Note: the PDK is modified. The flow below ran on ASAP7 with modified .lib files, in which the cells' delays, pin capacitances and power were randomly rescaled. The results are therefore not those of the original ASAP7. The other PDK files (.lef, .gds, wire RC) are unchanged.

===== src/rtl/modcnt_pkg.sv =====
// Shared constants and the step-decode enum for the modulo up/down counter.
package modcnt_pkg;

   localparam logic DIR_UP   = 1'b1;
   localparam logic DIR_DOWN = 1'b0;

   localparam int MODE_WRAP = 0;
   localparam int MODE_SAT  = 1;

   typedef enum logic [2:0] {
      HOLD,
      LOAD,
      INC,
      DEC,
      WRAP_LO,
      WRAP_HI,
      PIN
   } step_op_e;

endpackage


===== src/rtl/sat_event_counter.sv =====
// Generic saturating up-counter: steps on inc, sticks at all ones, cleared only by reset.
module sat_event_counter #(
   parameter int W = 8
) (
   input  logic         clock,
   input  logic         reset,
   input  logic         inc,
   output logic [W-1:0] value
);

   logic [W-1:0] value_q;
   logic [W-1:0] value_d;

   always_comb begin
      value_d = value_q;
      if (inc && (value_q != '1)) begin
         value_d = value_q + W'(1);
      end
   end

   always_ff @(posedge clock or posedge reset) begin
      if (reset) begin
         value_q <= '0;
      end else begin
         value_q <= value_d;
      end
   end

   assign value = value_q;

endmodule


===== src/rtl/modulo_counter_ud.sv =====
// Up/down modulo counter with programmable limit, load, wrap/saturate mode and registered tc.
// Optional wrap-event counter on wrap_count when MODCNT_WRAPCNT_EN is defined.
module modulo_counter_ud
   import modcnt_pkg::*;
#(
   parameter int WIDTH    = 4,
   parameter int SATURATE = 0,
   parameter int WRAP_W   = 8
) (
   input  logic             clock,
   input  logic             reset,
   input  logic             counter_en,
   input  logic             dir,
   input  logic [WIDTH-1:0] limit,
   input  logic             load_en,
   input  logic [WIDTH-1:0] load_value,
   output logic [WIDTH-1:0] count,
   output logic             tc
`ifdef MODCNT_WRAPCNT_EN
   ,
   output logic [WRAP_W-1:0] wrap_count
`endif
);

   logic [WIDTH-1:0] count_q;
   logic [WIDTH-1:0] count_d;
   logic             tc_q;
   logic             tc_d;
   step_op_e         op;

   always_comb begin
      op   = HOLD;
      tc_d = 1'b0;
      if (load_en) begin
         op = LOAD;
      end else if (counter_en) begin
         if (dir == DIR_UP) begin
            if (count_q >= limit) begin
               op   = (SATURATE == MODE_SAT) ? PIN : WRAP_LO;
               tc_d = 1'b1;
            end else begin
               op = INC;
            end
         end else begin
            if (count_q == '0) begin
               op   = (SATURATE == MODE_SAT) ? PIN : WRAP_HI;
               tc_d = 1'b1;
            end else if (count_q > limit) begin
               // Limit shrank under us: clamp back into range, not a wrap event.
               op = WRAP_HI;
            end else begin
               op = DEC;
            end
         end
      end
   end

   always_comb begin
      count_d = count_q;
      case (op)
         HOLD:    count_d = count_q;
         LOAD:    count_d = (load_value <= limit) ? load_value : limit;
         INC:     count_d = count_q + WIDTH'(1);
         DEC:     count_d = count_q - WIDTH'(1);
         WRAP_LO: count_d = '0;
         WRAP_HI: count_d = limit;
         PIN:     count_d = (dir == DIR_UP) ? limit : '0;
         default: count_d = count_q;
      endcase
   end

   always_ff @(posedge clock or posedge reset) begin
      if (reset) begin
         count_q <= '0;
         tc_q    <= 1'b0;
      end else begin
         count_q <= count_d;
         tc_q    <= tc_d;
      end
   end

   assign count = count_q;
   assign tc    = tc_q;

`ifdef MODCNT_WRAPCNT_EN
   sat_event_counter #(
      .W(WRAP_W)
   ) u_wrap_cnt (
      .clock (clock),
      .reset (reset),
      .inc   (tc_d),
      .value (wrap_count)
   );
`endif

endmodule


===== config.mk =====
export PLATFORM = asap7
export DESIGN_NAME = modulo_counter_ud
export DESIGN_NICKNAME = d
export VERILOG_FILES = /design/src/rtl/modcnt_pkg.sv /design/src/rtl/sat_event_counter.sv /design/src/rtl/modulo_counter_ud.sv
export SDC_FILE = /design/constraint.sdc
export NUM_CORES = 1
export LEC_CHECK = 0
export BUFFER_PORTS_ARGS = -buffer_cell BUFx2_ASAP7_75t_R
export CAP_MARGIN = 40
export CORE_MARGIN = 1.2
export CORE_UTILIZATION = 45
export CORNER = TC
export CTS_CLUSTER_DIAMETER = 15
export DETAILED_ROUTE_END_ITERATION = 12
export PLACE_DENSITY_LB_ADDON = 0.12
export SYNTH_ARGS = -nofsm -noshare
export SYNTH_HDL_FRONTEND = slang
export SYNTH_SLANG_ARGS = --single-unit
export TC_NLDM_LIB_FILES = /design/modified/asap7sc7p5t_AO_RVT_TT_nldm_211120.lib /design/modified/asap7sc7p5t_INVBUF_RVT_TT_nldm_220122.lib /design/modified/asap7sc7p5t_OA_RVT_TT_nldm_211120.lib /design/modified/asap7sc7p5t_SIMPLE_RVT_TT_nldm_211120.lib /design/modified/asap7sc7p5t_SEQ_RVT_TT_nldm_220123.lib

===== constraint.sdc =====
# times in ps, capacitances in fF
create_clock -name clock -period 510 [get_ports clock]
set_clock_uncertainty 5 [all_clocks]
set_input_delay 102 -clock clock [delete_from_list [all_inputs] [get_ports clock]]
set_output_delay 102 -clock clock [all_outputs]
set_load 2 [all_outputs]

===== asap7_excerpts/config.mk =====
# Some lines of asap7/config.mk
# The design's config.mk overrides what is set with ?=.
export DONT_USE_CELLS          = *x1p*_ASAP7* *xp*_ASAP7*
export DONT_USE_CELLS          += SDF* ICG*
export PLACE_DENSITY ?= 0.60
export MIN_ROUTING_LAYER       ?= M2
export MIN_CLK_ROUTING_LAYER   ?= M4
export MAX_ROUTING_LAYER       ?= M7

===== asap7_excerpts/tech.lef =====
# Some lines of asap7/lef/asap7_tech_1x_201209.lef
LAYER M1
  TYPE ROUTING ;
  DIRECTION VERTICAL ;
  PITCH 0.036 ;
  WIDTH 0.018 ;
END M1
LAYER M2
  TYPE ROUTING ;
  DIRECTION HORIZONTAL ;
  WIDTH 0.018 ;
  PITCH 0.045 0.036 ;
END M2
LAYER M3
  TYPE ROUTING ;
  DIRECTION VERTICAL ;
  PITCH 0.036 ;
  WIDTH 0.018 ;
END M3
LAYER M4
  TYPE ROUTING ;
  DIRECTION HORIZONTAL ;
  PITCH 0.048 ;
  WIDTH 0.024 ;
END M4
LAYER M5
  TYPE ROUTING ;
  DIRECTION VERTICAL ;
  PITCH 0.048 ;
  WIDTH 0.024 ;
END M5
LAYER M6
  TYPE ROUTING ;
  DIRECTION HORIZONTAL ;
  PITCH 0.064 ;
  WIDTH 0.032 ;
END M6
LAYER M7
  TYPE ROUTING ;
  DIRECTION VERTICAL ;
  PITCH 0.064 ;
  WIDTH 0.032 ;
  TYPE ROUTING ;
  DIRECTION VERTICAL ;
END M7
# Some lines of asap7/lef/asap7sc7p5t_28_R_1x_220121a.lef
SITE asap7sc7p5t
  CLASS CORE ;
  SIZE 0.054 BY 0.270 ;
END asap7sc7p5t

===== asap7_excerpts/setRC.tcl =====
# Some lines of asap7/setRC.tcl
# kohm/um and fF/um, for estimates until the routed wires are extracted.
set_layer_rc -layer M2 -resistance 4.62311E-02 -capacitance 1.84542E-01
set_layer_rc -layer M3 -resistance 3.63251E-02 -capacitance 1.53955E-01
set_layer_rc -layer M4 -resistance 2.03083E-02 -capacitance 1.89434E-01
set_layer_rc -layer M5 -resistance 1.93005E-02 -capacitance 1.71593E-01
set_layer_rc -layer M6 -resistance 1.18619E-02 -capacitance 1.76146E-01
set_layer_rc -layer M7 -resistance 1.25311E-02 -capacitance 1.47030E-01
set_wire_rc -signal -resistance 3.23151E-02 -capacitance 1.73323E-01
set_wire_rc -clock -resistance 5.13971E-02 -capacitance 1.44549E-01

===== asap7_excerpts/modified/cells.lib =====
/* modified .lib: these are not the original PDK's values */
/* Excerpt of the modified library that the flow read. Cells: for some kinds of gate, the type with
   the most instances after synthesis of the first run. It also covers part of the worst setup path
   after layout of the first run. Delay tables are given for some arcs of that path, cut to the rows
   and columns near its slews and loads. Of an arc's conditions, only those that set its delay on
   the path are kept. Further tables are examples, with their first few index points only. All files
   have the units and conditions of the first. Other cells, attributes and tables are omitted. */
/* /design/modified/asap7sc7p5t_AO_RVT_TT_nldm_211120.lib (modified) */
library (asap7sc7p5t_AO_RVT_TT_nldm_211120) {
  delay_model : table_lookup;
  capacitive_load_unit (1,ff);
  leakage_power_unit : "1pW";
  time_unit : "1ps";
  voltage_unit : "1V";
  nom_voltage : 0.7;
  lu_table_template (delay_template_7x7_x1) {
    variable_1 : input_net_transition;
    variable_2 : total_output_net_capacitance;
  }
  cell (AO21x1_ASAP7_75t_R) {
    area : 0.08748;
    leakage_power () {
      value : 138.32;
    }
    pin (Y) {
      direction : output;
      function : "(A1 * A2) + (B)";
      max_capacitance : 46.08;
    }
    pin (A1) {
      direction : input;
      capacitance : 0.489302;
      rise_capacitance : 0.489302;
      fall_capacitance : 0.481782;
    }
    pin (A2) {
      direction : input;
      capacitance : 0.501618;
      rise_capacitance : 0.501618;
      fall_capacitance : 0.501257;
    }
    pin (B) {
      direction : input;
      capacitance : 0.502249;
      rise_capacitance : 0.496769;
      fall_capacitance : 0.502249;
    }
  }
  cell (AOI22x1_ASAP7_75t_R) {
    area : 0.1458;
    pin (Y) {
      direction : output;
      function : "(!A1 * !B1) + (!A1 * !B2) + (!A2 * !B1) + (!A2 * !B2)";
      max_capacitance : 46.08;
      timing () {
        related_pin : "B2";
        timing_sense : negative_unate;
        timing_type : combinational;
        when : "(!A1 * A2 * B1)";
        cell_rise (delay_template_7x7_x1) {
          index_1 ("5, 10, 20");
          index_2 ("0.72, 1.44, 2.88");
          values ( \
            "18.6232, 23.0769, 31.8147", \
            "20.6315, 25.1339, 33.9394", \
            "24.4506, 29.0726, 37.9328" \
          );
        }
      }
    }
    pin (A1) {
      direction : input;
      capacitance : 0.9427;
      rise_capacitance : 0.9427;
      fall_capacitance : 0.927247;
    }
    pin (A2) {
      direction : input;
      capacitance : 1.06081;
      rise_capacitance : 1.06076;
      fall_capacitance : 1.06081;
    }
    pin (B1) {
      direction : input;
      capacitance : 0.86016;
      rise_capacitance : 0.86016;
      fall_capacitance : 0.859331;
    }
    pin (B2) {
      direction : input;
      capacitance : 0.986788;
      rise_capacitance : 0.974459;
      fall_capacitance : 0.986788;
    }
  }
}
/* /design/modified/asap7sc7p5t_INVBUF_RVT_TT_nldm_220122.lib (modified) */
library (asap7sc7p5t_INVBUF_RVT_TT_nldm_211120) {
  lu_table_template (delay_template_7x7_x1) {
    variable_1 : input_net_transition;
    variable_2 : total_output_net_capacitance;
  }
  cell (BUFx6f_ASAP7_75t_R) {
    area : 0.1458;
    leakage_power () {
      value : 597.537;
    }
    pin (Y) {
      direction : output;
      function : "A";
      max_capacitance : 184.32;
      timing () {
        related_pin : "A";
        timing_sense : positive_unate;
        timing_type : combinational;
        cell_rise (delay_template_7x7_x1) {
          index_1 ("5, 10, 20");
          index_2 ("2.88, 5.76");
          values ( \
            "17.7736, 20.7036", \
            "19.8681, 22.792", \
            "23.8679, 26.78" \
          );
        }
      }
    }
    pin (A) {
      direction : input;
      capacitance : 1.07055;
      rise_capacitance : 1.0695;
      fall_capacitance : 1.07055;
    }
  }
  cell (INVx1_ASAP7_75t_R) {
    area : 0.04374;
    leakage_power () {
      value : 89.5279;
    }
    pin (Y) {
      direction : output;
      function : "!A";
      max_capacitance : 46.08;
      timing () {
        related_pin : "A";
        timing_sense : negative_unate;
        timing_type : combinational;
        cell_rise (delay_template_7x7_x1) {
          index_1 ("5, 10");
          index_2 ("0.72, 1.44");
          values ( \
            "6.90715, 9.84125", \
            "8.69936, 11.6159" \
          );
        }
      }
    }
    pin (A) {
      direction : input;
      capacitance : 0.712917;
      rise_capacitance : 0.712917;
      fall_capacitance : 0.712594;
    }
  }
}
/* /design/modified/asap7sc7p5t_OA_RVT_TT_nldm_211120.lib (modified) */
library (asap7sc7p5t_OA_RVT_TT_nldm_211120) {
  lu_table_template (delay_template_7x7_x1) {
    variable_1 : input_net_transition;
    variable_2 : total_output_net_capacitance;
  }
  power_lut_template (power_template_7x7_x1) {
    variable_1 : input_transition_time;
    variable_2 : total_output_net_capacitance;
  }
  cell (OA211x2_ASAP7_75t_R) {
    area : 0.11664;
    pin (Y) {
      direction : output;
      function : "(A1 * B * C) + (A2 * B * C)";
      max_capacitance : 92.16;
      timing () {
        related_pin : "B";
        timing_sense : positive_unate;
        timing_type : combinational;
        when : "(A1 * A2 * C)";
        cell_fall (delay_template_7x7_x1) {
          index_1 ("20, 40");
          index_2 ("1.44, 2.88");
          values ( \
            "46.1562, 50.7828", \
            "54.887, 59.4525" \
          );
        }
      }
    }
    pin (A1) {
      direction : input;
      capacitance : 0.458806;
      rise_capacitance : 0.454136;
      fall_capacitance : 0.458806;
    }
    pin (A2) {
      direction : input;
      capacitance : 0.485894;
      rise_capacitance : 0.485652;
      fall_capacitance : 0.485894;
    }
    pin (B) {
      direction : input;
      capacitance : 0.370183;
      rise_capacitance : 0.370183;
      fall_capacitance : 0.364296;
    }
    pin (C) {
      direction : input;
      capacitance : 0.380187;
      rise_capacitance : 0.380187;
      fall_capacitance : 0.372105;
    }
  }
  cell (OA21x2_ASAP7_75t_R) {
    area : 0.10206;
    leakage_power () {
      value : 309.41;
    }
    pin (Y) {
      direction : output;
      function : "(A1 * B) + (A2 * B)";
      max_capacitance : 92.16;
      internal_power () {
        related_pin : "B";
        when : "(!A1 * A2)";
        rise_power (power_template_7x7_x1) {
          index_1 ("5, 10");
          index_2 ("1.44, 2.88");
          values ( \
            "0.142455, 0.149339", \
            "0.139418, 0.146094" \
          );
        }
      }
    }
    pin (A1) {
      direction : input;
      capacitance : 0.521403;
      rise_capacitance : 0.514316;
      fall_capacitance : 0.521403;
    }
    pin (A2) {
      direction : input;
      capacitance : 0.549798;
      rise_capacitance : 0.548889;
      fall_capacitance : 0.549798;
    }
    pin (B) {
      direction : input;
      capacitance : 0.538295;
      rise_capacitance : 0.538295;
      fall_capacitance : 0.531204;
    }
  }
}
/* /design/modified/asap7sc7p5t_SIMPLE_RVT_TT_nldm_211120.lib (modified) */
library (asap7sc7p5t_SIMPLE_RVT_TT_nldm_211120) {
  lu_table_template (delay_template_7x7_x1) {
    variable_1 : input_net_transition;
    variable_2 : total_output_net_capacitance;
  }
  power_lut_template (power_template_7x7_x1) {
    variable_1 : input_transition_time;
    variable_2 : total_output_net_capacitance;
  }
  cell (AND3x1_ASAP7_75t_R) {
    area : 0.08748;
    leakage_power () {
      value : 111.844;
    }
    pin (Y) {
      direction : output;
      function : "(A * B * C)";
      max_capacitance : 46.08;
      timing () {
        related_pin : "C";
        timing_sense : positive_unate;
        timing_type : combinational;
        cell_fall (delay_template_7x7_x1) {
          index_1 ("10, 20");
          index_2 ("1.44, 2.88");
          values ( \
            "35.3548, 44.1752", \
            "41.4845, 50.3257" \
          );
        }
      }
    }
    pin (A) {
      direction : input;
      capacitance : 0.536677;
      rise_capacitance : 0.536083;
      fall_capacitance : 0.536677;
    }
    pin (B) {
      direction : input;
      capacitance : 0.503244;
      rise_capacitance : 0.503244;
      fall_capacitance : 0.492402;
    }
    pin (C) {
      direction : input;
      capacitance : 0.502584;
      rise_capacitance : 0.502584;
      fall_capacitance : 0.490742;
    }
  }
  cell (FAx1_ASAP7_75t_R) {
    area : 0.20412;
    leakage_power () {
      value : 199.458;
    }
    pin (CON) {
      direction : output;
      function : "(!A * !B) + (!A * !CI) + (!B * !CI)";
      max_capacitance : 46.08;
      timing () {
        related_pin : "A";
        timing_sense : negative_unate;
        timing_type : combinational;
        when : "(B * !CI)";
        cell_rise (delay_template_7x7_x1) {
          index_1 ("20, 40");
          index_2 ("0.72, 1.44, 2.88");
          values ( \
            "32.5633, 40.3788, 55.8392", \
            "39.5968, 47.7243, 63.2668" \
          );
        }
      }
    }
    pin (SN) {
      direction : output;
      function : "(A * B * !CI) + (A * !B * CI) + (!A * B * CI) + (!A * !B * !CI)";
      max_capacitance : 46.08;
    }
    pin (A) {
      direction : input;
      capacitance : 1.58946;
      rise_capacitance : 1.58626;
      fall_capacitance : 1.58946;
    }
    pin (B) {
      direction : input;
      capacitance : 1.73714;
      rise_capacitance : 1.7364;
      fall_capacitance : 1.73714;
    }
    pin (CI) {
      direction : input;
      capacitance : 1.30018;
      rise_capacitance : 1.2983;
      fall_capacitance : 1.30018;
    }
  }
  cell (NAND2x1_ASAP7_75t_R) {
    area : 0.08748;
    leakage_power () {
      value : 133.204;
    }
    pin (Y) {
      direction : output;
      function : "(!A) + (!B)";
      max_capacitance : 46.08;
    }
    pin (A) {
      direction : input;
      capacitance : 0.762441;
      rise_capacitance : 0.762441;
      fall_capacitance : 0.734558;
    }
    pin (B) {
      direction : input;
      capacitance : 0.762555;
      rise_capacitance : 0.761409;
      fall_capacitance : 0.762555;
    }
  }
  cell (NAND3x1_ASAP7_75t_R) {
    area : 0.16038;
    pin (Y) {
      direction : output;
      function : "(!A) + (!B) + (!C)";
      max_capacitance : 46.08;
      timing () {
        related_pin : "C";
        timing_sense : negative_unate;
        timing_type : combinational;
        cell_fall (delay_template_7x7_x1) {
          index_1 ("5, 10, 20, 40");
          index_2 ("0.72, 1.44");
          values ( \
            "13.9255, 17.0888", \
            "15.8244, 19.0131", \
            "18.4858, 21.9468", \
            "22.0886, 25.9952" \
          );
        }
      }
    }
    pin (A) {
      direction : input;
      capacitance : 0.996057;
      rise_capacitance : 0.995217;
      fall_capacitance : 0.996057;
    }
    pin (B) {
      direction : input;
      capacitance : 0.970454;
      rise_capacitance : 0.970454;
      fall_capacitance : 0.929521;
    }
    pin (C) {
      direction : input;
      capacitance : 0.93016;
      rise_capacitance : 0.93016;
      fall_capacitance : 0.885361;
    }
  }
  cell (NOR2x1_ASAP7_75t_R) {
    area : 0.08748;
    leakage_power () {
      value : 68.9328;
    }
    pin (Y) {
      direction : output;
      function : "(!A * !B)";
      max_capacitance : 46.08;
      timing () {
        related_pin : "A";
        timing_sense : negative_unate;
        timing_type : combinational;
        cell_rise (delay_template_7x7_x1) {
          index_1 ("5, 10, 20");
          index_2 ("0.72, 1.44");
          values ( \
            "13.1995, 17.1897", \
            "15.338, 19.3596", \
            "18.7332, 23.2083" \
          );
        }
      }
    }
    pin (A) {
      direction : input;
      capacitance : 1.06144;
      rise_capacitance : 1.02157;
      fall_capacitance : 1.06144;
    }
    pin (B) {
      direction : input;
      capacitance : 1.07821;
      rise_capacitance : 1.07821;
      fall_capacitance : 1.07559;
    }
  }
  cell (OR3x1_ASAP7_75t_R) {
    area : 0.08748;
    leakage_power () {
      value : 178.804;
    }
    pin (Y) {
      direction : output;
      function : "(A) + (B) + (C)";
      max_capacitance : 46.08;
      timing () {
        related_pin : "C";
        timing_sense : positive_unate;
        timing_type : combinational;
        cell_fall (delay_template_7x7_x1) {
          index_1 ("20, 40, 80");
          index_2 ("0.72, 1.44, 2.88");
          values ( \
            "29.6044, 33.0166, 38.6459", \
            "33.1079, 36.5537, 42.222", \
            "38.1244, 41.7167, 47.5818" \
          );
        }
      }
    }
    pin (A) {
      direction : input;
      capacitance : 0.473207;
      rise_capacitance : 0.473207;
      fall_capacitance : 0.47153;
    }
    pin (B) {
      direction : input;
      capacitance : 0.44245;
      rise_capacitance : 0.433394;
      fall_capacitance : 0.44245;
    }
    pin (C) {
      direction : input;
      capacitance : 0.442678;
      rise_capacitance : 0.432778;
      fall_capacitance : 0.442678;
    }
  }
  cell (TIEHIx1_ASAP7_75t_R) {
    area : 0.04374;
    leakage_power () {
      value : 1.34155;
    }
    pin (H) {
      direction : output;
      function : "1";
    }
  }
  cell (XNOR2x2_ASAP7_75t_R) {
    area : 0.16038;
    leakage_power () {
      value : 231.806;
    }
    pin (Y) {
      direction : output;
      function : "(A * B) + (!A * !B)";
      max_capacitance : 92.16;
      timing () {
        related_pin : "B";
        timing_sense : negative_unate;
        timing_type : combinational;
        when : "!A";
        cell_rise (delay_template_7x7_x1) {
          index_1 ("10, 20");
          index_2 ("1.44, 2.88");
          values ( \
            "31.819, 35.329", \
            "35.0128, 38.5493" \
          );
        }
      }
      internal_power () {
        related_pin : "B";
        when : "!A";
        rise_power (power_template_7x7_x1) {
          index_1 ("5, 10, 20");
          index_2 ("1.44, 2.88");
          values ( \
            "0.421134, 0.427875", \
            "0.41773, 0.424191", \
            "0.412716, 0.419177" \
          );
        }
      }
    }
    pin (A) {
      direction : input;
      capacitance : 1.05047;
      rise_capacitance : 1.04586;
      fall_capacitance : 1.05047;
    }
    pin (B) {
      direction : input;
      capacitance : 1.01558;
      rise_capacitance : 1.01558;
      fall_capacitance : 0.902632;
    }
  }
}
/* /design/modified/asap7sc7p5t_SEQ_RVT_TT_nldm_220123.lib (modified) */
library (asap7sc7p5t_SEQ_RVT_TT_nldm_220123) {
  lu_table_template (delay_template_7x7) {
    variable_1 : input_net_transition;
    variable_2 : total_output_net_capacitance;
  }
  power_lut_template (passive_power_template_7x1) {
    variable_1 : input_transition_time;
  }
  cell (DFFASRHQNx1_ASAP7_75t_R) {
    area : 0.37908;
    leakage_power () {
      value : 354.923;
    }
    pin (QN) {
      direction : output;
      function : "IQN";
      max_capacitance : 46.08;
      timing () {
        related_pin : "CLK";
        timing_sense : non_unate;
        timing_type : rising_edge;
        cell_fall (delay_template_7x7) {
          index_1 ("10, 20");
          index_2 ("5.76, 11.52, 23.04");
          values ( \
            "83.1982, 105.034, 144.195", \
            "86.5951, 108.433, 147.594" \
          );
        }
      }
    }
    pin (CLK) {
      direction : input;
      capacitance : 0.379577;
      rise_capacitance : 0.379577;
      fall_capacitance : 0.378099;
      internal_power () {
        when : "(!D * !RESETN * !SETN * !QN)";
        rise_power (passive_power_template_7x1) {
          index_1 ("5, 10");
          values ( \
            "0.291045, 0.287878" \
          );
        }
      }
    }
    pin (D) {
      direction : input;
      capacitance : 0.460577;
      rise_capacitance : 0.460577;
      fall_capacitance : 0.458179;
    }
    pin (RESETN) {
      direction : input;
      capacitance : 0.606628;
      rise_capacitance : 0.606628;
      fall_capacitance : 0.604606;
    }
    pin (SETN) {
      direction : input;
      capacitance : 0.885149;
      rise_capacitance : 0.883337;
      fall_capacitance : 0.885149;
    }
    ff (IQN,IQNN) {
      clear : "!SETN";
      clocked_on : "CLK";
      next_state : "!D";
      preset : "!RESETN";
    }
  }
}

# results with the modified .lib
## The excerpt's cells in the synthesized netlist of the first run

Cells by type:

| cell type | number | area (um^2) |
|---|---|---|
| INVx1 | 14 | 0.612 |
| AO21x1 | 8 | 0.700 |
| OA21x2 | 7 | 0.714 |
| XNOR2x2 | 6 | 0.962 |
| DFFASRHQNx1 | 5 | 1.895 |
| AND3x1 | 5 | 0.437 |
| NOR2x1 | 5 | 0.437 |
| OR3x1 | 4 | 0.350 |
| BUFx6f | 3 | 0.437 |
| OA211x2 | 3 | 0.350 |
| NAND2x1 | 2 | 0.175 |
| FAx1 | 1 | 0.204 |
| NAND3x1 | 1 | 0.160 |
| AOI22x1 | 1 | 0.146 |
| TIEHIx1 | 1 | 0.044 |
| other types (15) | 24 | 3.106 |
| total | 90 | 10.731 |

## Slew, load and delay along the final worst setup path of the first run

Loads are pin plus wire capacitance. Wire resistance can move a delay away from a plain table lookup.

| launch | value |
|---|---|
| path type | register to register |
| clock arrival at the launching flip-flop | 42.7 ps |

Arc by arc:

| cell type | timing arc | edge in and out | wire delay to the input (ps) | input slew (ps) | load (fF) | cell delay (ps) |
|---|---|---|---|---|---|---|
| DFFASRHQNx1 | CLK->QN | rise->fall | 0.0 | 13.6 | 6.38 | 85.9 |
| OR3x1 | C->Y | fall->fall | 2.1 | 64.2 | 0.49 | 35.0 |
| AO32x1 | A3->Y | fall->fall | 0.0 | 10.6 | 1.11 | 51.2 |
| OA211x2 | B->Y | fall->fall | 0.1 | 23.1 | 1.21 | 46.7 |
| AND3x1 | C->Y | fall->fall | 0.1 | 16.7 | 1.72 | 41.1 |
| FAx1 | A->CON | fall->rise | 0.1 | 27.3 | 1.25 | 40.9 |
| XNOR2x2 | A->Y | rise->fall | 0.1 | 60.9 | 0.99 | 48.6 |
| XNOR2x2 | B->Y | fall->rise | 0.0 | 11.5 | 0.99 | 31.2 |
| NAND3x1 | C->Y | rise->fall | 0.1 | 11.5 | 0.50 | 15.2 |
| OA211x2 | B->Y | fall->fall | 0.1 | 20.7 | 1.09 | 45.3 |
| AOI22x1 | B2->Y | fall->rise | 0.1 | 16.2 | 0.54 | 21.9 |

| at the end point | value |
|---|---|
| arrival | 508.6 ps |
| required time | 524.8 ps |
| setup slack | 16.1 ps |

# results with the modified .lib
==> results of run 1 <==
==> state kept, by name, indices dropped and copies added, names as in the netlist <==
signal,flops
count,4
tc,1
==> report_power, final <==
group          switching, mW  total [mW]  internal [mW]  leakage [nW]
clock network        0.00406      0.0139        0.00981         0.398
logic                 0.0181      0.0432         0.0250          11.6
registers            0.00355      0.0166         0.0131          1.02
==> critical path: stages, from the launching register on <==
cell         delay (ps)
DFFASRHQNx1          86
OR3x1                35
AO32x1               51
OA211x2              47
AND3x1               41
FAx1                 41
XNOR2x2              49
XNOR2x2              31
NAND3x1              15
OA211x2              45
AOI22x1              22
==> cell usage in the layout, fill, tap and decap left out <==
master | Yosys | routed
OR5x2 | 1 | 1
AND3x1 | 5 | 5
AO221x1 | 2 | 2
NOR2x1 | 5 | 5
AOI21x1 | 1 | 1
MAJx2 | 1 | 1
OA211x2 | 3 | 3
AO21x1 | 8 | 8
OA21x2 | 7 | 7
AO32x1 | 2 | 2
OR4x2 | 1 | 1
AND2x2 | 4 | 4
OA22x2 | 1 | 1
BUFx2 | 0 | 21
OA221x2 | 1 | 1
OAI21x1 | 1 | 1
AO31x2 | 2 | 2
FAx1 | 1 | 1
XOR2x2 | 1 | 1
OR3x1 | 4 | 4
XNOR2x2 | 6 | 6
BUFx3 | 2 | 11
NAND3x1 | 1 | 1
AOI22x1 | 1 | 1
DFFASRHQNx1 | 5 | 5
TIEHIx1 | 1 | 5
NAND2x1 | 2 | 2
INVx1 | 14 | 14
OR2x2 | 3 | 3
==> layout make-up <==
| type | count | area share |
|---|---|---|
| Sequential cell | 5 | 0.139 |
| Clock buffer | 4 | 0.0214 |
| Inverter | 14 | 0.0450 |
| Tie cell | 5 | 0.0161 |
| Tap cell | 34 | 0.0729 |
| Multi-Input combinational cell | 64 | 0.543 |
| Timing Repair Buffer | 28 | 0.162 |
==> cell families after synthesis <==
family | count (synthesis) | share of synthesized area
flip-flops | 5 | 0.177
AO/OA/AOI/OAI | 29 | 0.327
AND/OR/NAND/NOR | 26 | 0.226
other | 1 | 0.00408
buffers and inverters | 20 | 0.130
adder cells (fa/ha/maj) | 2 | 0.0312
XOR/XNOR | 7 | 0.105
==> stage by stage <==
| step | TNS (ps) | cell area, sq um |
|---|---|---|
| after global routing | 0 | 13.6 |
| after CTS | 0 | 13.6 |
| after floorplan | -1.39 | 10.9 |
| final | 0 | 13.6 |
| after global placement | -10.2 | 13.3 |
| after detailed placement | -28.5 | 13.3 |
==> per-layer routing <==
metal | vias to the layer above | wire (um) | part of all wire
M7 | - | 0 | 0
M6 | 0 | 0 | 0
M5 | 0 | 8 | 0.036
M4 | 12 | 17 | 0.076
M3 | 42 | 106 | 0.48
M2 | 464 | 91 | 0.41
M1 | 363 | - | -
==> worst max path at each step <==
stage	from	to	slack, ps	cells after the start
2_1_floorplan	limit[1]	count[2]	-1	11
3_3_place_gp	limit[1]	count[2]	-10	11
3_5_place_dp	limit[1]	count[2]	-18	11
4_1_cts	count[1]	count[2]	16	10
5_1_grt	count[1]	count[2]	5	10
6_report	count[1]	count[2]	16	10
==> reports/results.tsv, run 1 <==
metric	value	unit
relative slew slack	0.772	
Reg-to-Reg End	count[2]	
die width	7.28	um
DR DRC count	0	
final count of pins violating max slew	0	
CTS tree	done	
DR vias	881	
Reg clk slew, reported paths	14	ps
ANT nets after route	0	
global-route wire length before repair	374	um
Post-synth ARST share	1.00	
worst endpoint data arrival time	509	ps
fillcell total	137	
Yosys top cell area share	0.177	
Inserted Clock Buffers	3	
Ports	18	
Seq/Total Area, Yosys	0.177	
Remaining Overflow, GRT	0	
FF-to-FF Start	count[1]	
Iteration-0 DRC Markers	20	
GPL Wtd Cong	0.480	
Layout area overhead	26.8	%
routing usage on M2	0.124	
count of cell types in the netlist	30	
DP Cell Count	150	
# Max-Cap Violations	0	
final wirelength	223	um
Seq cells post-synth	5	
largest net degree at the start of global routing	9	
Setup crit end kind	flip-flop	
status	finished, final reports clean	
fmax	2020	MHz
Hold WC Path Type	input pin to asynchronous set/reset pin	
register-to-register setup slack	16	ps
final worst-path setup slack	16.1	ps
fin nets	135	
non-filler cells in the finished layout	154	
vias per cell	5.72	
Inserted Diodes	0	
pre-CTS setup slack	-17.7	ps
clk sink count	5	
ys flop type	DFFASRHQNx1	
FF+latch area	1.90	sq um
WHS	60.0	ps
top cells by count, synth	INVx1 (14), AO21x1 (8), OA21x2 (7)	
GR Util M3	0.113	
measured slew at the worst slew-check pin	73.0	ps
maximum vdd drop	1.96	mV
CP required	525	ps
Post-CTS Hold Fix Bufs	0	
TritonRoute pass-1 iters	2	
clock root buffer	BUFx2	
post-CTS resize count	0	
core area	22.1	sq um
Syn Area/Cell	0.119	sq um
gr busiest metal	M2	
Post-CTS Setup Inserts	0	
reg2reg path depth	10	
Clock Latency Late Sink	43	ps
Yosys Warn Count	1	
gr usage total	0.0568	
Leak	13.0	nW
Initial Util	0.486	
Routed wire per std cell	1.45	um
synthesized area	10.7	sq um
GR M4 Demand/Resource	0.0211	
share of cells above drive strength 1	0.525	
clk buf depth	2	
pwr dens	5410	nW/um^2
critical path fanouts, max	7	
hpwl dp	194	um
Fin. Hold Viols	0	
Startpoint Class	flip-flop	
Final Core Density	0.617	
vias in the first global route	898	
post-synth top area cell	DFFASRHQNx1	
RSZ-0062 raised after global routing	false	
most frequent cell after synthesis	INVx1	
synth top area cells	DFFASRHQNx1 (18%), XNOR2x2 (9.0%), OA21x2 (6.7%)	
min cycle time layout	494	ps
Tcrit/Tclk final	0.968	
num rows	17	
area of the multi-input gates	7.39	sq um
die height	7.28	um
H-tree depth	1	
cells after synthesis	90	
type of the worst setup path	flip-flop to flip-flop	
total power	0.0737	mW
Port Buf Inserts	17	
endpoints failing setup	0	
DIE AREA	53.0	sq um
Power figures use the tool's default switching activity.
==> run 2: changes to the inputs <==
--- a/config.mk
+++ b/config.mk
@@ -7,7 +7,7 @@
 export LEC_CHECK = 0
 export BUFFER_PORTS_ARGS = -buffer_cell BUFx2_ASAP7_75t_R
 export CAP_MARGIN = 40
-export CORE_MARGIN = 1.2
+export CORE_MARGIN = 0.75
 export CORE_UTILIZATION = 45
 export CORNER = TC
 export CTS_CLUSTER_DIAMETER = 15
# results with the modified .lib
==> reports/results.tsv, run 2 (synthesis gave the netlist of run 1 again) <==
metric	value	unit	change
status	finished, final reports clean		
fmax	2030	MHz	about the same
post-CTS resize count	0		unchanged
endpoints failing setup	0		unchanged
Final Core Density	0.610		-0.00685
combinational cell fraction of total power	0.586		about the same
hpwl dp	183	um	-5.4%
max reg flops	4		unchanged
P_sw	0.0258	mW	+0.18%
Setup crit end kind	flip-flop		
GPL Wtd Cong	0.522		+8.6%
final worst-path setup slack	16.5	ps	+0.391 ps
Post-CTS Setup Inserts	0		unchanged
Initial Util	0.481		-0.00539
global-route wire length before repair	364	um	-2.7%
Iteration-0 DRC Markers	41		+110%
Post-CTS Hold Fix Bufs	0		unchanged
clk sink count	5		unchanged
num rows	17		unchanged
critical path fanouts, max	7		unchanged
Remaining Overflow, GRT	0		unchanged
fin nets	135		unchanged
FF+latch area	1.90	sq um	unchanged
TritonRoute pass-1 iters	2		unchanged
pwr dens	5420	nW/um^2	about the same
relative slew slack	0.781		+0.00967
final count of pins violating max slew	0		unchanged
Layout area overhead	26.8	%	unchanged
DP Cell Count	150		unchanged
DIE AREA	40.7	sq um	-23%
Inserted Diodes	0		unchanged
commonest cells after routing, fill and taps aside	BUFx2 (21), INVx1 (14), BUFx3 (11), AO21x1 (8), OA21x2 (7)		
final instance area	13.6	sq um	unchanged
fillcell total	130		-5.1%
final wirelength	215	um	-3.6%
P_int	0.0479	mW	about the same
DR DRC count	0		unchanged
non-filler cells in the finished layout	154		unchanged
Routed wire per std cell	1.40	um	-3.6%
Reg clk slew, reported paths	14	ps	about the same
clock root buffer	BUFx2		
maximum vdd drop	1.76	mV	-10%
# Max-Cap Violations	0		unchanged
clk buf depth	2		unchanged
Tcrit/Tclk final	0.968		about the same
pre-CTS setup slack	-16.9	ps	+0.831 ps
worst endpoint data arrival time	508	ps	about the same
die width	6.38	um	-12%
vias per cell	5.84		+2.0%
DR vias	899		+2.0%
min cycle time layout	493	ps	-0.391 ps
area of the multi-input gates	7.39	sq um	unchanged
H-tree depth	1		unchanged
share of cells above drive strength 1	0.525		unchanged
vias in the first global route	900		+0.22%
measured slew at the worst slew-check pin	69.9	ps	-3.09 ps
total power	0.0737	mW	about the same
Ports	18		unchanged
Inserted Clock Buffers	3		unchanged
die height	6.38	um	-12%
Startpoint Class	flip-flop		
Port Buf Inserts	17		unchanged
sequential power share	0.226		about the same
Cell Area, Placed	13.3	sq um	unchanged
CTS tree	done		
Fin. Hold Viols	0		unchanged
Hold WC Path Type	input pin to asynchronous set/reset pin		
RSZ-0062 raised after global routing	false		
most common cell after layout, fill and taps aside	BUFx2		
sw frac	0.350		+0.000457
sum of negative setup slack	0	ps	unchanged
type of the worst setup path	flip-flop to flip-flop		
largest net degree at the start of global routing	9		unchanged
gr usage total	0.0699		+0.0130
CP startpoint	count[1]		
CP required	525	ps	about the same
Clock Latency Late Sink	43	ps	about the same
core area	22.3	sq um	+1.1%
Clk pwr share	0.189		about the same
FF-to-FF Start	count[1]		
ANT nets after route	0		unchanged
WHS	59.8	ps	-0.173 ps
Leak	13.0	nW	unchanged
## run 2: critical path: stages (launching register included)
cell and delay [ps]:
DFFASRHQNx1 85, OR3x1 35, AO32x1 52, OA211x2 48, AND3x1 41, FAx1 41
XNOR2x2 49, XNOR2x2 31, NAND3x1 15, OA211x2 45, AOI22x1 22
## run 2: worst paths after layout
path,end,slack (ps),cells after the start
max,count[2],17,10
min,count[0],60,2
max reg2reg,count[2],17,10
min reg2reg,count[2],98,2
max in group asynchronous,tc,426,2
min in group clock,count[2],98,2
## run 2: power by group through the flow
stage	combinational, mW	clock, mW	sequential, mW
after global placement	0.0426	0	0.0168
after CTS	0.0431	0.0140	0.0166
after detailed placement	0.0431	0	0.0167
after global routing	0.0453	0.0149	0.0168
final	0.0432	0.0139	0.0166
after floorplan	0.0378	0	0.0152
## run 2: layer usage
metal  track usage  up-vias  wire length, um
M1               -      363                -
M2           0.152      475               88
M3           0.143       48              109
M4          0.0267       13               14
M5          0.0170        0                3
M6               0        0                0
M7               0        -                0
## run 2: layout make-up
class                   instances  area share
multi-input cells              64       0.543
repair buffers                 28       0.162
flip-flops and latches          5       0.139
well taps                      34      0.0729
inverters                      14      0.0450
clock buffers                   4      0.0214
tie cells                       5      0.0161
==> run 3: changes to the inputs <==
--- a/config.mk
+++ b/config.mk
@@ -8,11 +8,12 @@
 export BUFFER_PORTS_ARGS = -buffer_cell BUFx2_ASAP7_75t_R
 export CAP_MARGIN = 40
 export CORE_MARGIN = 0.75
-export CORE_UTILIZATION = 45
+export CORE_UTILIZATION = 49
 export CORNER = TC
 export CTS_CLUSTER_DIAMETER = 15
 export DETAILED_ROUTE_END_ITERATION = 12
 export PLACE_DENSITY_LB_ADDON = 0.12
+export SLEW_MARGIN = 20
 export SYNTH_ARGS = -nofsm -noshare
 export SYNTH_HDL_FRONTEND = slang
 export SYNTH_SLANG_ARGS = --single-unit
# results with the modified .lib
==> reports/results.tsv, run 3 (synthesis gave the netlist of run 1 again) <==
metric	value	unit	change
measured slew at the worst slew-check pin	71.3	ps	+1.33 ps
H-tree depth	1		unchanged
most common cell after layout, fill and taps aside	BUFx2		
final wirelength	213	um	-0.93%
Inserted Clock Buffers	3		unchanged
endpoints failing setup	0		unchanged
fmax	2040	MHz	+0.58%
RSZ-0062 raised after global routing	false		
min cycle time layout	491	ps	-2.85 ps
fin nets	135		unchanged
Inserted Diodes	0		unchanged
GPL Wtd Cong	0.538		+3.1%
max reg flops	4		unchanged
die height	6.18	um	-3.2%
final worst-path setup slack	19.4	ps	+2.85 ps
Remaining Overflow, GRT	0		unchanged
pre-CTS setup slack	-10.3	ps	+6.55 ps
clk sink count	5		unchanged
slowest stage delay, CP	83	ps	-2 ps
vias in the first global route	927		+3.0%
Tcrit/Tclk final	0.962		-0.00559
die width	6.18	um	-3.2%
Final Core Density	0.638		+0.0284
clk buf depth	2		unchanged
Hold WC Path Type	input pin to asynchronous set/reset pin		
DIE AREA	38.2	sq um	-6.3%
core area	21.3	sq um	-4.4%
type of the worst setup path	flip-flop to flip-flop		
sum of negative setup slack	0	ps	unchanged
DR vias	893		-0.67%
TritonRoute pass-1 iters	2		unchanged
Fin. Hold Viols	0		unchanged
Setup crit end kind	flip-flop		
DR DRC count	0		unchanged
Clock Latency Late Sink	43	ps	about the same
status	finished, final reports clean		
critical path fanouts, max	7		unchanged
reg2reg path depth	10		unchanged
commonest cells after routing, fill and taps aside	BUFx2 (21), INVx1 (14), BUFx3 (11), AO21x1 (8), OA21x2 (7)		
final count of pins violating max slew	0		unchanged
Iteration-0 DRC Markers	12		-71%
FF-to-FF Start	count[2]		
Reg-to-Reg End	count[2]		
Ports	18		unchanged
Leak	13.0	nW	unchanged
num rows	17		unchanged
worst path cell trace	OA22x2 -> AO32x1 -> OA211x2 -> AND3x1 -> FAx1 -> XNOR2x2 -> XNOR2x2 -> NAND3x1 -> OA211x2 -> AOI22x1		
Layout area overhead	26.8	%	unchanged
gr usage total	0.0794		+0.00952
global-route wire length before repair	368	um	+1.1%
CTS tree	done		
CP required	527	ps	+2 ps
Reg clk slew, reported paths	14	ps	about the same
ANT nets after route	0		unchanged
largest net degree at the start of global routing	9		unchanged
relative slew slack	0.777		-0.00414
Initial Util	0.503		+0.0224
final instance area	13.6	sq um	unchanged
Routed wire per std cell	1.38	um	-0.93%
# Max-Cap Violations	0		unchanged
total power	0.0737	mW	about the same
fillcell total	133		+2.3%
Port Buf Inserts	17		unchanged
M3 WL	110	um	+0.92%
Critical Path Slowest Stage Cell	DFFASRHQNx1		
Post-CTS Hold Fix Bufs	0		unchanged
worst endpoint data arrival time	507	ps	about the same
Post-CTS Setup Inserts	0		unchanged
Startpoint Class	flip-flop		
Crit path buffers/inverters	0		unchanged
hpwl dp	186	um	+1.2%
Cell Area, Placed	13.2	sq um	-0.66%
WL M4	11	um	-21%
vias per cell	5.80		-0.67%
clock root buffer	BUFx2		
share of cells above drive strength 1	0.525		unchanged
maximum vdd drop	1.80	mV	+2.0%
crit-path leading delay family	compound AO/OA/AOI/OAI gates		
post-CTS resize count	0		unchanged
DRT M2 WL	81	um	-8.0%
register-to-register setup slack	19	ps	+3 ps
pwr dens	5410	nW/um^2	about the same
run 3: cell counts in the layout (fill, tap and decap cells not counted):
No cell type changed its count.
run 3: power breakdown:
part	internal [mW]	leakage (nW)	switching, mW	total [mW]
clock	0.00982	0.398	0.00415	0.0140
sequential	0.0131	1.02	0.00379	0.0169
combinational	0.0250	11.6	0.0178	0.0428
total	0.0479	13.0	0.0257	0.0737
run 3: worst register-to-register path: cells and delay by family (launching register included):
kind                       cells  stage delay (ps)
AOI/OAI and AO/OA              5              206
DFF                            1               83
xor gates and xnor gates       2               80
and+or+nand+nor                2               56
adders and majority gates      1               40
run 3: how the worst max path moves through the flow:
| stage | slack [ps] | from | depth (start not counted) | endpoint |
|---|---|---|---|---|
| global placement | -6 | limit[2] | 11 | count[2] |
| global route | 3 | count[1] | 10 | count[2] |
| CTS | 15 | count[2] | 10 | count[2] |
| floorplan | -1 | limit[1] | 11 | count[2] |
| detailed placement | -10 | limit[1] | 11 | count[2] |
| finish | 19 | count[2] | 10 | count[2] |
run 3: metal layers:
layer / GRT usage / share of wire / vias up
M1: - / - / 363
M3: 0.176 / 0.52 / 45
M4: 0.00946 / 0.052 / 15
M5: 0.0404 / 0.042 / 0
M7: 0 / 0 / -
M6: 0 / 0 / 0
M2: 0.159 / 0.38 / 470
run 3: metrics by stage:
stage | hold slack [ps] | cells
after floorplan | 74.3 | 94
after global placement | 80.7 | 149
after detailed placement | 81.2 | 149
after CTS | 59.7 | 153
after global routing | 58.2 | 154
final | 59.7 | 154
run 3: final cells by class:
cell class | count | area, sq um | area share
multi-input cells | 64 | 7.39 | 0.543
tie cells | 5 | 0.219 | 0.0161
well taps | 34 | 0.991 | 0.0729
inverters | 14 | 0.612 | 0.0450
clock buffers | 4 | 0.292 | 0.0214
flip-flops and latches | 5 | 1.90 | 0.139
repair buffers | 28 | 2.20 | 0.162
